`src/rtl/mdu_iter_pkg.sv`:
```
// Shared definitions for the iterative multiply/divide unit: FSM states,
// M-extension funct3 codes and operand signedness decode.
package mdu_iter_pkg;

   typedef enum logic [1:0] {
      MDU_IDLE = 2'd0,
      MDU_BUSY = 2'd1,
      MDU_DONE = 2'd2
   } mdu_state_t;

   localparam logic [2:0] MDU_MUL    = 3'd0;
   localparam logic [2:0] MDU_MULH   = 3'd1;
   localparam logic [2:0] MDU_MULHSU = 3'd2;
   localparam logic [2:0] MDU_MULHU  = 3'd3;
   localparam logic [2:0] MDU_DIV    = 3'd4;
   localparam logic [2:0] MDU_DIVU   = 3'd5;
   localparam logic [2:0] MDU_REM    = 3'd6;
   localparam logic [2:0] MDU_REMU   = 3'd7;

   function automatic logic mdu_op1_signed(input logic [2:0] f);
      return (f == MDU_MUL) || (f == MDU_MULH) || (f == MDU_MULHSU) ||
             (f == MDU_DIV) || (f == MDU_REM);
   endfunction

   function automatic logic mdu_op2_signed(input logic [2:0] f);
      return (f == MDU_MUL) || (f == MDU_MULH) || (f == MDU_DIV) || (f == MDU_REM);
   endfunction

endpackage

```
`src/rtl/mdu_iter_if.sv`:
```
// EX-stage <-> MDU handshake and operand bus.
interface mdu_iter_if #(parameter int XLEN = 32);
   logic            s_valid_i;
   logic            s_stall_i;
   logic            s_flush_i;
   logic [2:0]      s_function_i;
   logic [XLEN-1:0] s_operand1_i;
   logic [XLEN-1:0] s_operand2_i;
   logic            s_finished_o;
   logic [XLEN-1:0] s_result_o;
   logic            s_busy_o;

   modport master (
      output s_valid_i, s_stall_i, s_flush_i, s_function_i, s_operand1_i, s_operand2_i,
      input  s_finished_o, s_result_o, s_busy_o
   );

   modport slave (
      input  s_valid_i, s_stall_i, s_flush_i, s_function_i, s_operand1_i, s_operand2_i,
      output s_finished_o, s_result_o, s_busy_o
   );
endinterface

```
`src/rtl/mdu_iter_step.sv`:
```
// Combinational slice retiring STEP bits: shift-add multiply or restoring divide.
// Accumulator is {hi, lo}; in divide mode the quotient bits are returned separately.
module mdu_step #(
   parameter int XLEN = 32,
   parameter int STEP = 1
) (
   input  logic [2*XLEN-1:0] acc_i,
   input  logic [XLEN-1:0]   operand_i,
   input  logic              div_i,
   output logic [2*XLEN-1:0] acc_o,
   output logic [STEP-1:0]   quot_o
);

   logic [XLEN-1:0] hi;
   logic [XLEN-1:0] lo;
   logic [XLEN:0]   ext;
   logic [STEP-1:0] quot;

   // Unrolled STEP radix-2 iterations
   always_comb begin
      hi   = acc_i[2*XLEN-1:XLEN];
      lo   = acc_i[XLEN-1:0];
      ext  = '0;
      quot = '0;
      for (int i = 0; i < STEP; i++) begin
         if (div_i) begin
            ext = {hi, lo[XLEN-1]};
            lo  = {lo[XLEN-2:0], 1'b0};
            if (ext >= {1'b0, operand_i}) begin
               ext  = ext - {1'b0, operand_i};
               quot = STEP'({quot, 1'b1});
            end else begin
               quot = STEP'({quot, 1'b0});
            end
            hi = ext[XLEN-1:0];
         end else begin
            ext = {1'b0, hi} + (lo[0] ? {1'b0, operand_i} : {(XLEN+1){1'b0}});
            lo  = {ext[0], lo[XLEN-1:1]};
            hi  = ext[XLEN:1];
         end
      end
      acc_o  = {hi, lo};
      quot_o = quot;
   end

endmodule

```
`src/rtl/mdu_iter.sv`:
```
// Iterative RV32M multiply/divide unit: magnitudes are iterated, signs are applied
// on the final BUSY edge; trivial cases can complete straight from IDLE.
module mdu_iter
   import mdu_iter_pkg::*;
#(
   parameter int XLEN         = 32,
   parameter int STEP         = 1,
   parameter int FAST_SPECIAL = 1
) (
   input logic        s_clk_i,
   input logic        s_reset_i,
   mdu_iter_if.slave  bus
);

   localparam int ITERS = XLEN / STEP;
   localparam int CW    = $clog2(ITERS + 1);
   localparam logic [CW-1:0]   CNT_INIT = CW'(ITERS);
   localparam logic [XLEN-1:0] MIN_INT  = {1'b1, {(XLEN-1){1'b0}}};

   mdu_state_t        state_q, state_d;
   logic [CW-1:0]     cnt_q, cnt_d;
   logic [2*XLEN-1:0] acc_q, acc_d;
   logic [XLEN-1:0]   opnd_q, opnd_d;
   logic [2:0]        func_q, func_d;
   logic              neg_q, neg_d;
   logic [XLEN-1:0]   result_q, result_d;

   logic [2*XLEN-1:0] step_acc, acc_next, fin_full;
   logic [STEP-1:0]   step_quot;
   logic [XLEN-1:0]   a_mag, b_mag, spec_res, fin_lo, fin_hi, sel_res;
   logic              a_neg, b_neg, op_div, ovf, spec_hit;

   mdu_step #(.XLEN(XLEN), .STEP(STEP)) u_step (
      .acc_i     (acc_q),
      .operand_i (opnd_q),
      .div_i     (func_q[2]),
      .acc_o     (step_acc),
      .quot_o    (step_quot)
   );

   // Operand decode, special-case detection and final sign correction
   always_comb begin
      op_div = bus.s_function_i[2];
      a_neg  = mdu_op1_signed(bus.s_function_i) & bus.s_operand1_i[XLEN-1];
      b_neg  = mdu_op2_signed(bus.s_function_i) & bus.s_operand2_i[XLEN-1];
      a_mag  = a_neg ? -bus.s_operand1_i : bus.s_operand1_i;
      b_mag  = b_neg ? -bus.s_operand2_i : bus.s_operand2_i;
      ovf    = ((bus.s_function_i == MDU_DIV) || (bus.s_function_i == MDU_REM)) &&
               (bus.s_operand1_i == MIN_INT) && (bus.s_operand2_i == '1);
      if (op_div && (bus.s_operand2_i == '0)) begin
         spec_hit = 1'b1;
         spec_res = bus.s_function_i[1] ? bus.s_operand1_i : '1;
      end else if (ovf) begin
         spec_hit = 1'b1;
         spec_res = bus.s_function_i[1] ? '0 : MIN_INT;
      end else if (!op_div && ((bus.s_operand1_i == '0) || (bus.s_operand2_i == '0))) begin
         spec_hit = 1'b1;
         spec_res = '0;
      end else begin
         spec_hit = 1'b0;
         spec_res = '0;
      end

      acc_next = step_acc | {{(2*XLEN-STEP){1'b0}}, step_quot};
      fin_full = neg_q ? -acc_next : acc_next;
      fin_lo   = neg_q ? -acc_next[XLEN-1:0] : acc_next[XLEN-1:0];
      fin_hi   = neg_q ? -acc_next[2*XLEN-1:XLEN] : acc_next[2*XLEN-1:XLEN];
      case (func_q)
         MDU_MUL:                          sel_res = fin_full[XLEN-1:0];
         MDU_MULH, MDU_MULHSU, MDU_MULHU:  sel_res = fin_full[2*XLEN-1:XLEN];
         MDU_DIV, MDU_DIVU:                sel_res = fin_lo;
         MDU_REM, MDU_REMU:                sel_res = fin_hi;
         default:                          sel_res = '0;
      endcase
   end

   // Next-state logic; flush overrides everything
   always_comb begin
      state_d  = state_q;
      cnt_d    = cnt_q;
      acc_d    = acc_q;
      opnd_d   = opnd_q;
      func_d   = func_q;
      neg_d    = neg_q;
      result_d = result_q;
      if (bus.s_flush_i) begin
         state_d = MDU_IDLE;
      end else begin
         case (state_q)
            MDU_IDLE: begin
               if (bus.s_valid_i) begin
                  func_d = bus.s_function_i;
                  acc_d  = {{XLEN{1'b0}}, (op_div ? a_mag : b_mag)};
                  opnd_d = op_div ? b_mag : a_mag;
                  // A zero divisor must leave the quotient all-ones whatever the dividend sign
                  if (op_div) begin
                     neg_d = bus.s_function_i[1] ? a_neg :
                             ((a_neg ^ b_neg) & (bus.s_operand2_i != '0));
                  end else begin
                     neg_d = a_neg ^ b_neg;
                  end
                  if ((FAST_SPECIAL != 0) && spec_hit) begin
                     state_d  = MDU_DONE;
                     result_d = spec_res;
                  end else begin
                     state_d = MDU_BUSY;
                     cnt_d   = CNT_INIT;
                  end
               end else begin
                  state_d = MDU_IDLE;
               end
            end
            MDU_BUSY: begin
               if (!bus.s_valid_i) begin
                  state_d = MDU_IDLE;
               end else begin
                  acc_d = acc_next;
                  cnt_d = cnt_q - CW'(1);
                  if (cnt_q == CW'(1)) begin
                     state_d  = MDU_DONE;
                     result_d = sel_res;
                  end else begin
                     state_d = MDU_BUSY;
                  end
               end
            end
            MDU_DONE: begin
               if (!bus.s_stall_i) begin
                  state_d = MDU_IDLE;
               end else begin
                  state_d = MDU_DONE;
               end
            end
            default: state_d = MDU_IDLE;
         endcase
      end
   end

   // State and datapath registers
   always_ff @(posedge s_clk_i) begin
      if (s_reset_i) begin
         state_q  <= MDU_IDLE;
         cnt_q    <= '0;
         acc_q    <= '0;
         opnd_q   <= '0;
         func_q   <= MDU_MUL;
         neg_q    <= 1'b0;
         result_q <= '0;
      end else begin
         state_q  <= state_d;
         cnt_q    <= cnt_d;
         acc_q    <= acc_d;
         opnd_q   <= opnd_d;
         func_q   <= func_d;
         neg_q    <= neg_d;
         result_q <= result_d;
      end
   end

   assign bus.s_finished_o = (state_q == MDU_DONE);
   assign bus.s_busy_o     = (state_q == MDU_BUSY);
   assign bus.s_result_o   = result_q;

endmodule

```
`src/flat_wrapper.sv`:
```
// flat-port wrapper written by rule: the top's interface ports become plain ports
module mdu_iter_flat import mdu_iter_pkg::*;
#(
   parameter int XLEN         = 32,
   parameter int STEP         = 1,
   parameter int FAST_SPECIAL = 1
)
  (s_clk_i, s_reset_i, bus_s_valid_i, bus_s_stall_i, bus_s_flush_i, bus_s_function_i, bus_s_operand1_i, bus_s_operand2_i, bus_s_finished_o, bus_s_result_o, bus_s_busy_o);
  mdu_iter_if #(.XLEN(XLEN)) bus_i ();
  input logic s_clk_i;
  input logic s_reset_i;
  input wire logic [$bits(bus_i.s_valid_i)-1:0] bus_s_valid_i;
  input wire logic [$bits(bus_i.s_stall_i)-1:0] bus_s_stall_i;
  input wire logic [$bits(bus_i.s_flush_i)-1:0] bus_s_flush_i;
  input wire logic [$bits(bus_i.s_function_i)-1:0] bus_s_function_i;
  input wire logic [$bits(bus_i.s_operand1_i)-1:0] bus_s_operand1_i;
  input wire logic [$bits(bus_i.s_operand2_i)-1:0] bus_s_operand2_i;
  output wire logic [$bits(bus_i.s_finished_o)-1:0] bus_s_finished_o;
  output wire logic [$bits(bus_i.s_result_o)-1:0] bus_s_result_o;
  output wire logic [$bits(bus_i.s_busy_o)-1:0] bus_s_busy_o;
  assign bus_i.s_valid_i = bus_s_valid_i;
  assign bus_i.s_stall_i = bus_s_stall_i;
  assign bus_i.s_flush_i = bus_s_flush_i;
  assign bus_i.s_function_i = bus_s_function_i;
  assign bus_i.s_operand1_i = bus_s_operand1_i;
  assign bus_i.s_operand2_i = bus_s_operand2_i;
  assign bus_s_finished_o = bus_i.s_finished_o;
  assign bus_s_result_o = bus_i.s_result_o;
  assign bus_s_busy_o = bus_i.s_busy_o;
  mdu_iter #(.XLEN(XLEN), .STEP(STEP), .FAST_SPECIAL(FAST_SPECIAL)) u_core (.s_clk_i(s_clk_i), .s_reset_i(s_reset_i), .bus(bus_i));
endmodule
```
`config.mk`:
```
export PLATFORM = ihp-sg13g2
export DESIGN_NAME = mdu_iter_flat
export DESIGN_NICKNAME = d
export VERILOG_FILES = /design/src/rtl/mdu_iter_pkg.sv /design/src/rtl/mdu_iter_if.sv /design/src/rtl/mdu_iter_step.sv /design/src/rtl/mdu_iter.sv /design/src/flat_wrapper.sv
export SDC_FILE = /design/constraint.sdc
export NUM_CORES = 1
export LEC_CHECK = 0
export BUFFER_PORTS_ARGS = -buffer_cell sg13g2_buf_1
export CAP_MARGIN = 20
export CORE_ASPECT_RATIO = 0.5
export CORE_MARGIN = 35
export CORE_UTILIZATION = 45
export DETAILED_ROUTE_END_ITERATION = 8
export PLACE_DENSITY_LB_ADDON = 0.1
export RECOVER_POWER = 25
export SLEW_MARGIN = 5
export SYNTH_ARGS = -nofsm -noshare
export SYNTH_HDL_FRONTEND = slang
export SYNTH_SLANG_ARGS = --single-unit
```
`constraint.sdc`:
```
create_clock -name s_clk_i -period 2.8 [get_ports s_clk_i]
set_input_delay 0.28 -clock s_clk_i [delete_from_list [all_inputs] [get_ports s_clk_i]]
set_output_delay 0.28 -clock s_clk_i [all_outputs]
set_load 0.01 [all_outputs]
```
# [Word-level counts from Yosys, hierarchy flattened]
# Cells that the tools add are included.
[totals] register_bits=140 mem_bits_ro=0 elab_cells=112 inputBits=72 n_memories=0 ram_bits=0 latchBits=0 output_inout_bits=34
[op_classes] muxes=41 n_reduce_logical=28 mul=0 bitwise_logic=6 addsub=8 eq_ne=21 n_lt_le_gt_ge=1 n_shift=0 n_div=0
[ops] operator="$mux W32" n=18
[ops] operator="$mux W64" n=3
[ops] operator="$neg A32 Y32" n=4
[ops] operator="$pmux W32 S4" n=1
[ops] operator="$pmux W64 S2" n=1
[ops] operator="$eq A32 B32 Y1 const B" n=2
[ops] operator="$logic_not A32 Y1" n=2
[ops] operator="$neg A64 Y64" n=1
[ops] operator="$or A64 B1 Y64" n=1
[ops] operator="$pmux W32 S2" n=1
[ops] operator="$add A32 B32 Y33" n=1
[ops] operator="$ge A33 B32 Y1" n=1
[ops] operator="$reduce_bool A32 Y1" n=1
[ops] operator="$sub A32 B32 Y32" n=1
[ops] operator="$eq A3 B3 Y1 const B" n=6
[ops] operator="$mux W6" n=3
[ops] operator="$pmux W6 S2" n=1
[ops] operator="$mux W2" n=5
[ops] operator="$eq A3 B2 Y1 const B" n=3
[ops] operator="$logic_or A1 B1 Y1" n=8
[ops] operator="$mux W1" n=7
[ops] operator="$eq A3 B1 Y1 const B" n=2
[ops] operator="$eq A6 B1 Y1 const B" n=1
[ops] operator="$logic_not A3 Y1" n=2
[ops] operator="19 further kinds" n=29

# [Depth between registers and ports, before layout]
# Gate-level depths: netlist of the first run.
[logic_depth] ltp_word=10 depth_mapped=23 ltp_nobuf=15

# [Hierarchy]
# A second synthesis of the first run with hierarchy kept.
[hier_totals] cells_unflattened=2728 hier_area_um2=32541.5
[modules_own_cells] module="mdu_iter" area_each_um2=22111.6 instances=1 seq_area_each_um2=6858.4 cells_each=1676
[modules_own_cells] module="mdu_step" area_each_um2=10429.9 instances=1 seq_area_each_um2=0.0 cells_each=1052

# [Worst setup path before layout of the first run]
# Ideal clock, no wire load.
[synth_timing] kind="register to register" startpoint="register u_core.opnd_q[30]" endpoint="register u_core.result_q[29] (netlist: u_core.bus.s_result_o[29])" required_time_ns=2.662 stages_incl_launch_ff=21 arrival_time_ns=2.514 synth_period_minus_slack_ns=2.652 n_path_buf=5 setup_ns=0.138 slack_ns=0.148 cell_sequence="dfrbpq_1 -> buf_8 -> nor2b_2 -> nor4_2 -> nand4_1 -> or3_1 -> a21o_1 -> buf_8 -> buf_16 -> a22oi_1 -> xor2_1 -> a221oi_1 -> buf_1 -> nand4_1 -> or4_1 -> buf_1 -> a21oi_1 -> nand4_1 -> a21oi_1 -> o21ai_1 -> a221oi_1"
[synth_between] elab_chain_len=10 word_cells_on_any_way=18 cone_classes="add/sub: 4; order compare: 1; mux: 12; bitwise: 1"
[synth_rtl] item="start: declaration" line="mdu_iter.sv:23" text="logic [XLEN-1:0] opnd_q, opnd_d;"
[synth_rtl] item="start signal: assignment" line="mdu_iter.sv:153" text="opnd_q <= opnd_d;"
[synth_rtl] item="$mux W32 or $ge A33 B32 Y1 (tied branches)" line="mdu_iter_step.sv:37, mdu_iter_step.sv:29"
[synth_rtl] item="$add A32 B32 Y33 (tied with other cells)" line="mdu_iter_step.sv:37" text="ext = {1'b0, hi} + (lo[0] ? {1'b0, operand_i} : {(XLEN+1){1'b0}});"
[synth_rtl] item="$mux W32 or $mux W1 (tied branches)" line="mdu_iter_step.sv:26" text="if (div_i) begin"
[synth_rtl] item="$or A64 B1 Y64 (*)" line="mdu_iter.sv:64" text="acc_next = step_acc | {{(2*XLEN-STEP){1'b0}}, step_quot};"
[synth_rtl] item="$neg A64 Y64 (tied with other cells)" line="mdu_iter.sv:65" text="fin_full = neg_q ? -acc_next : acc_next;"
[synth_rtl] item="$mux W64 (tied with other cells)" line="mdu_iter.sv:65"
[synth_rtl] item="$pmux W32 S4 (*)" line="mdu_iter.sv:68" text="case (func_q)"
[synth_rtl] item="$mux W32 (*)" line="mdu_iter.sv:119" text="if (cnt_q == CW'(1)) begin"
[synth_rtl] item="$mux W32 (*)" line="mdu_iter.sv:114" text="if (!bus.s_valid_i) begin"
[synth_rtl] item="$pmux W32 S2 (*)" line="mdu_iter.sv:89" text="case (state_q)"
[synth_rtl] item="end signal: assignment" line="mdu_iter.sv:156" text="result_q <= result_d;"
[synth_rtl] item="end: declaration" line="mdu_iter.sv:26" text="logic [XLEN-1:0] result_q, result_d;"
# Every way passes the cells marked *; elsewhere a longest branch is shown, timed or not. The select of a mux whose other input is x is not followed.
# A chain may end at the register's enable or synchronous reset.

# [Worst setup path after layout of the first run]
[layout_timing] startpoint="register u_core.acc_q[41]" endpoint="register u_core.result_q[30] (netlist: u_core.bus.s_result_o[30])"
[layout_between] elab_chain_len=10 word_cells_on_any_way=18 cone_classes="add/sub: 5; order compare: 1; mux: 11; bitwise: 1"
[layout_rtl] item="start: declaration" line="mdu_iter.sv:22" text="logic [2*XLEN-1:0] acc_q, acc_d;"
[layout_rtl] item="start signal: assignment" line="mdu_iter.sv:144" text="acc_q <= '0;"
[layout_rtl] item="start signal: assignment" line="mdu_iter.sv:152" text="acc_q <= acc_d;"
[layout_rtl] item="$sub A32 B32 Y32 or $ge A33 B32 Y1 (tied branches)" line="mdu_iter_step.sv:30, mdu_iter_step.sv:29"
[layout_rtl] item="$mux W32 or $mux W1 (tied branches)" line="mdu_iter_step.sv:29" text="if (ext >= {1'b0, operand_i}) begin"
[layout_rtl] item="$mux W32 or $mux W1 (tied branches)" line="mdu_iter_step.sv:26"
[layout_rtl] item="$or A64 B1 Y64 (*)" line="mdu_iter.sv:64"
[layout_rtl] item="$neg A64 Y64 (tied with other cells)" line="mdu_iter.sv:65"
[layout_rtl] item="$mux W64 (tied with other cells)" line="mdu_iter.sv:65"
[layout_rtl] item="$pmux W32 S4 (*)" line="mdu_iter.sv:68"
[layout_rtl] item="$mux W32 (*)" line="mdu_iter.sv:119"
[layout_rtl] item="$mux W32 (*)" line="mdu_iter.sv:114"
[layout_rtl] item="$pmux W32 S2 (*)" line="mdu_iter.sv:89"
# Marks and branches as above.

==> results_dict.tcl, run 1 <==
set metrics [dict create \
    final_hold_viol_count 0 \
    place_inst 3624 \
    totalWireLength_um 114000 \
    hold_ws_ns 0.151 \
    fmax_mhz 318 \
    num_tap_cells 0 \
    relSlewSlack_pct 73.1 \
    wl_metal3_um 58300 \
    clock_tree.root_cell "sg13g2_buf_16" \
    setup-violations-final 30 \
    finish.net_count 3862 \
    final_cells 3801 \
    multi_input_gate_area_um2 23500 \
    fin_total_pwr_uw 8250 \
    synth_compound_gate_area_share_pct 22.5 \
    cts.sink_count 140 \
    synthXorXnorAreaFrac_pct 7.11 \
    gr-total-overflow 0 \
    grt_pass1_wl_um 166000 \
    clkSlewWorstSetupHoldPaths_ns 0.02 \
    route.detailed.drc 0 \
    synth.area.mux_share_pct 3.89 \
    cts_max_path_buffers 3 \
    synth_to_layout_area_growth_pct 24.8 \
    tritoncts_buffer_count 49 \
    synthesis.area_um2 34500 \
    violated_checks "fanout limit, setup timing" \
    post_synth_inst_count 2928 \
    cap_violations 0 \
    ctsHtreeMaxLevel 5 \
    top_level_ports 106 \
    power_switching_uw 2150 \
    grt_antenna_before_repair 0 \
    hp-class "primary input to flop" \
    yosysWarnings 1 \
    synthDistinctLibCells 41 \
    portBuffers 105 \
    clk_latency_ns 0.31 \
    p_clk_share_pct 43.4 \
    timing.critical_path.required_ns 2.98 \
    synthSimpleGateAreaFrac_pct 33.2 \
    pwr_density_cell_nw_per_um2 192 \
    max-vdd-ir-drop_v 0.00533 \
    cts_tree "built" \
    metal4_length_um 6350 \
    die_h_um 266 \
    synthFlopType "sg13g2_dfrbpq_1" \
    post-route-worst-setup-slack_ns -0.342 \
    via_count 23700 \
    grtUsageTotal_pct 11.6 \
    synth_comb_area_leader "simple AND/OR/NAND/NOR gates" \
    fp-row-count 51 \
    drt_first_iter_violations 1821 \
    finalCritPeriodShare_pct 112 \
    post-route-min-period_ns 3.14 \
    globalplace.congestion 0.547 \
    wirelength_metal2_um 48600 \
    layout-drive-gt1-share_pct 10.6 \
    combPwrFrac_pct 22.2 \
    place.detailed.hpwl_um 93800 \
    seq_area_um2 6890 \
    finalClockSkew_ns 0.0175 \
    worst_setup_path_start_kind "flop" \
    layout.filler_cells 4546 \
    cp-end-kind "flop" \
    layout.cells.most_common "sg13g2_buf_1" \
    seq_area_frac_synth_pct 19.9 \
    grt_max_degree 17 \
    worst-endpoint-arrival_ns 3.32 \
    final_max_slew_viol_count 0 \
    route.detailed.vias_per_inst 6.24 \
    total_leakage_power_uw 2.21 \
    die-area_um2 123000 \
    first_global_vias 23000 \
    avgSynthCellArea_um2 11.8 \
    power_frac_seq_pct 34.4 \
    start_util_pct 45.8 \
    layout.cells.most_common_list "899 x sg13g2_buf_1, 327 x sg13g2_nor2_1, 276 x sg13g2_o21ai_1, 265 x sg13g2_nand2_1, 221 x sg13g2_a21oi_1" \
    ys_ff_latch 140 \
    timing_worst_setup_path_type "flop to flop" \
    core-area_um2 75400 \
    status "finished, violations left" \
    drt_pass1_iterations 5 \
    switching_share_pct 26.0 \
    internal_power_uw 6100 \
    tightest_slew_ns 0.675 \
    crit_path_max_fanout 8 \
    finalSetupTns_ns -5.96 \
    drtAntennaViolNets 0 \
    detail_route.wl_per_cell_um 29.9 \
    max_fanout_violation_count 1 \
    die-width_um 462 \
    rsz0062_at_grt "true" \
]
==> through the flow <==
step / cell area [um2] / setup slack (ns) / utilization (%)
2_1_floorplan: 35500 / 0.148 / -
5_1_grt: 43100 / -0.487 / 57.1
6_report: 43100 / -0.342 / 57.1
3_3_place_gp: 39000 / -0.374 / 51.7
3_5_place_dp: 39000 / -0.447 / 51.7
4_1_cts: 42200 / -0.161 / 55.9
==> synthesized netlist by cell type (all sizes together), types with 41 or more instances <==
cell type	count	area share [%]
buf	409	12
nor2	342	7.2
nand2	283	6.0
o21ai	276	7.3
a21oi	263	7.1
dfrbpq	140	20
xnor2	111	4.7
nor3	107	3.0
inv	89	1.4
nand2b	89	2.4
a221oi	88	3.7
a22oi	85	2.7
nand3	77	2.0
mux2	74	3.9
nor2b	73	2.0
and2	63	1.7
nor4	59	2.4
xor2	58	2.4
nand4	54	1.7
a21o	49	1.8
or2	41	1.1
==> repair_timing <==
action | in CTS | in global routing
pin swaps | 93 | 121
endpoints found under the setup margin | 29 | 36
hold buffers | 0 | 0
resized for setup | 77 | 110
setup buffers | 79 | 76
==> power by group through the flow <==
stage | combinational (uW) | clock, uW | sequential (uW)
after global routing | 1970 | 3690 | 2840
after CTS | 1690 | 3580 | 2840
after floorplan | 1080 | 0 | 2830
final | 1830 | 3580 | 2840
after global placement | 1600 | 0 | 2850
after detailed placement | 1610 | 0 | 2850
==> registers in the layout, indices dropped and copies added, names as in the netlist <==
signal,flops
u_core.opnd_q,32
u_core.state_q,2
u_core.acc_q,64
u_core.cnt_q,6
u_core.func_q,3
u_core.neg_q,1
u_core.bus.s_result_o,32
==> per-layer routing <==
| metal | share of wire, % | global-route usage (%) | vias up |
|---|---|---|---|
| Metal1 | - | - | 11800 |
| Metal2 | 43 | 24.6 | 10900 |
| Metal3 | 51 | 21.7 | 1006 |
| Metal4 | 5.6 | 0.151 | 31 |
| Metal5 | 0.55 | 0.136 | - |
==> path summary, 6_finish.rpt <==
check | from | end | slack [ns] | depth (start not counted)
max | u_core.acc_q[41] | u_core.bus.s_result_o[30] | -0.34 | 19
min | bus_s_stall_i | u_core.state_q[1] | 0.15 | 3
max reg2reg | u_core.acc_q[41] | u_core.bus.s_result_o[30] | -0.34 | 19
min reg2reg | u_core.bus.s_result_o[2] | u_core.bus.s_result_o[2] | 0.30 | 2
==> worst max-delay path, stage by stage (launching register included) <==
cell and delay (ns):
sg13g2_dfrbpq_1 0.19, sg13g2_buf_2 0.13, sg13g2_nor2b_1 0.11, sg13g2_a22oi_1 0.07
sg13g2_or4_1 0.26, sg13g2_nor3_1 0.11, sg13g2_a221oi_1 0.09, sg13g2_buf_2 0.12
sg13g2_o21ai_1 0.20, sg13g2_o21ai_1 0.15, sg13g2_nor4_2 0.18, sg13g2_and4_1 0.19
sg13g2_nand4_1 0.22, sg13g2_buf_2 0.15, sg13g2_nor4_2 0.09, sg13g2_buf_2 0.13
sg13g2_nand3_1 0.11, sg13g2_o21ai_1 0.13, sg13g2_nand4_1 0.27, sg13g2_a21oi_1 0.12
==> cells by family after synthesis <==
kind of cell | after synthesis
compound gates | 761
other cells | 1
simple gates | 1285
xor+xnor | 169
mux | 74
flops | 140
buf+inv | 498
==> area by class of cell <==
type                            instances  area share, %
Multi-Input combinational cell       2289           54.6
Sequential cell                       140           16.0
Tie cell                              140           2.36
Clock inverter                         12          0.152
Timing Repair Buffer                 1081           20.6
Antenna cell                            1         0.0126
Clock buffer                           49           5.16
Inverter                               89           1.19
Power figures use the tool's default switching activity.
==> run 2: changes to the inputs <==
--- a/config.mk
+++ b/config.mk
@@ -11,6 +11,7 @@
 export CORE_MARGIN = 35
 export CORE_UTILIZATION = 45
 export DETAILED_ROUTE_END_ITERATION = 8
+export GPL_TIMING_DRIVEN = 0
 export PLACE_DENSITY_LB_ADDON = 0.1
 export RECOVER_POWER = 25
 export SLEW_MARGIN = 5
==> run 2 against run 1 <==
Against the previous run: the run still ends with fanout limit, setup timing unresolved; first-iteration DRC count increased by 31%; final cell count decreased by 3.7%; flip-flop and latch count unchanged; register-to-register slack got worse by 0.38 ns; largest cell class unchanged.
==> results_dict.tcl, run 2 (synthesis results as in run 1) <==
set metrics [dict create \
    regToRegStartpoint "u_core.opnd_q[6]" \
    max_fanout_violation_count 1 \
    core-area_um2 75400 \
    die-width_um 462 \
    hp-class "primary input to flop" \
    total_leakage_power_uw 2.23 \
    final_hold_viol_count 0 \
    r2r_setup_slack_ns -0.72 \
    fp-row-count 51 \
    violated_checks "fanout limit, setup timing" \
    layout.cells.most_common "sg13g2_buf_1" \
    top_register "u_core.acc_q" \
    grt_antenna_before_repair 0 \
    gr-total-overflow 0 \
    min-delay-start "bus_s_stall_i" \
    num_tap_cells 0 \
    via_count 24900 \
    route.detailed.drc 0 \
    globalplace.congestion 0.577 \
    tritoncts_buffer_count 49 \
    max-vdd-ir-drop_v 0.00628 \
    status "finished, violations left" \
    grt_pass1_wl_um 188000 \
    timing.critical_path.required_ns 2.93 \
    worst_setup_path_start_kind "flop" \
    layout-drive-gt1-share_pct 15.3 \
    drt_pass1_iterations 5 \
    final_max_slew_viol_count 0 \
    cp-end-kind "flop" \
    rsz0062_at_grt "true" \
    drt_first_iter_violations 2390 \
    clkSlewWorstSetupHoldPaths_ns 0.02 \
    start_util_pct 45.8 \
    crit-reg2reg-capture "u_core.bus.s_result_o[25]" \
    fmax_mhz 284 \
    post-route-min-period_ns 3.52 \
    design_area_um2 43900 \
    largest_register_ff_count 64 \
    first_global_vias 23700 \
    cap_violations 0 \
    cts_tree "built" \
    min_to "u_core.state_q[1]" \
    worst-r2r-cell-count 24 \
    layout.cells.most_common_list "612 x sg13g2_buf_1, 324 x sg13g2_nor2_1, 276 x sg13g2_o21ai_1, 265 x sg13g2_nand2_1, 224 x sg13g2_a21oi_1" \
    detail_route.wl_per_cell_um 36.5 \
    place_inst 3343 \
    finalClockSkew_ns 0.0151 \
    worstHoldPathCells 3 \
    timing_worst_setup_path_type "flop to flop" \
    worst-endpoint-arrival_ns 3.65 \
    crit_path_max_fanout 8 \
    die-area_um2 123000 \
    tightest_slew_ns 0.532 \
    final_cells 3659 \
    finish.net_count 3720 \
    dpl-instance-area_um2 37500 \
    post-route-worst-setup-slack_ns -0.719 \
    totalWireLength_um 134000 \
    hold_ws_ns 0.163 \
    clk_latency_ns 0.31 \
    grtUsageTotal_pct 13.5 \
    top_level_ports 106 \
    grt_max_degree 17 \
    clock_tree.root_cell "sg13g2_buf_16" \
    ctsHtreeMaxLevel 5 \
    synth_to_layout_area_growth_pct 27.2 \
    layout.filler_cells 4399 \
    finalCritPeriodShare_pct 126 \
    cts.sink_count 140 \
    die_h_um 266 \
    pwr_density_cell_nw_per_um2 193 \
    drtAntennaViolNets 0 \
    portBuffers 75 \
    cts_max_path_buffers 3 \
    relSlewSlack_pct 78.8 \
    route.detailed.vias_per_inst 6.81 \
    setup-violations-final 33 \
    place.detailed.hpwl_um 107000 \
]
[run 2: cell count changes in the layout (fill, tap and decap cells not counted), moves of 5 or more]
cell             previous run  this run
sg13g2_buf_2              132       146
sg13g2_dfrbpq_2            19        11
sg13g2_buf_8               32        78
sg13g2_nor4_2              26        31
sg13g2_buf_4               14        87
sg13g2_nor2b_2              6        17
sg13g2_nor4_1              33        28
sg13g2_dfrbpq_1           121       129
sg13g2_buf_16              53        65
sg13g2_buf_1              899       612
sg13g2_nor2b_1             67        56
[run 2: cell type report]
| type | count | area, um2 | area share [%] |
|---|---|---|---|
| sequential | 140 | 6880 | 15.7 |
| clock buffer | 49 | 2220 | 5.06 |
| antenna | 1 | 5.44 | 0.0124 |
| inverter | 89 | 508 | 1.16 |
| buffer | 377 | 4020 | 9.16 |
| clock inverter | 12 | 65.3 | 0.149 |
| timing repair buffer | 562 | 5570 | 12.7 |
| multi-input combinational | 2289 | 23600 | 53.8 |
| tie | 140 | 1020 | 2.31 |
[run 2: metal layers]
| metal | part of all wire, % | vias up | GRT usage [%] | routed length [um] |
|---|---|---|---|---|
| Metal1 | - | 11500 | - | - |
| Metal3 | 48 | 1817 | 24.2 | 64400 |
| Metal5 | 2.5 | - | 0.887 | 3380 |
| Metal2 | 39 | 11500 | 27.8 | 51700 |
| Metal4 | 10 | 164 | 1.66 | 14000 |
[run 2: power by group]
part	total (uW)	switching, uW	internal [uW]
Sequential	2830	30.5	2800
Combinational	2070	1220	849
Clock	3580	1030	2550
Total	8470	2280	6190
[run 2: per-stage QoR]
stage	TNS, ns	total power [uW]	setup slack, ns	utilization [%]
after floorplan	0	3910	0.148	-
after global placement	-26.73	4390	-1.26	47.8
after detailed placement	-87.51	4480	-1.96	49.8
after CTS	-8.99	8300	-0.428	57.0
after global routing	-18.32	8680	-0.782	58.2
final	-15.78	8470	-0.719	58.2
[run 2: worst max path at each step]
stage	slack [ns]	endpoint	start	cells after the start
after floorplan	0.15	u_core.bus.s_result_o[29]	u_core.opnd_q[30]	20
after global placement	-1.26	u_core.bus.s_result_o[30]	u_core.acc_q[61]	20
after detailed placement	-1.96	u_core.bus.s_result_o[23]	u_core.acc_q[0]	26
after CTS	-0.43	u_core.bus.s_result_o[30]	u_core.acc_q[43]	24
after global routing	-0.78	u_core.bus.s_result_o[29]	u_core.opnd_q[6]	23
final	-0.72	u_core.bus.s_result_o[25]	u_core.opnd_q[6]	24
[run 2: critical path, cell delays in order, from the launching register on]
cell             delay (ns)
sg13g2_dfrbpq_2        0.20
sg13g2_buf_16          0.08
sg13g2_nor2b_2         0.08
sg13g2_o21ai_1         0.10
sg13g2_buf_2           0.11
sg13g2_nand4_1         0.16
sg13g2_a21o_2          0.22
sg13g2_buf_8           0.09
sg13g2_buf_8           0.08
sg13g2_a21o_1          0.14
sg13g2_o21ai_1         0.14
sg13g2_buf_1           0.12
sg13g2_xor2_1          0.14
sg13g2_mux2_1          0.14
sg13g2_and4_2          0.20
sg13g2_nand4_1         0.28
sg13g2_buf_4           0.16
sg13g2_buf_1           0.08
sg13g2_buf_8           0.08
sg13g2_buf_8           0.08
sg13g2_nor2_2          0.06
sg13g2_nand3_1         0.17
sg13g2_a21o_1          0.16
sg13g2_and4_1          0.08
sg13g2_a221oi_1        0.21
[run 2: timing repair]
action / CTS / global route
hold buffers: 0 / 0
pin swaps: 188 / 157
setup buffers: 227 / 98
endpoints found under the setup margin: 72 / 50
resized for setup: 330 / 110
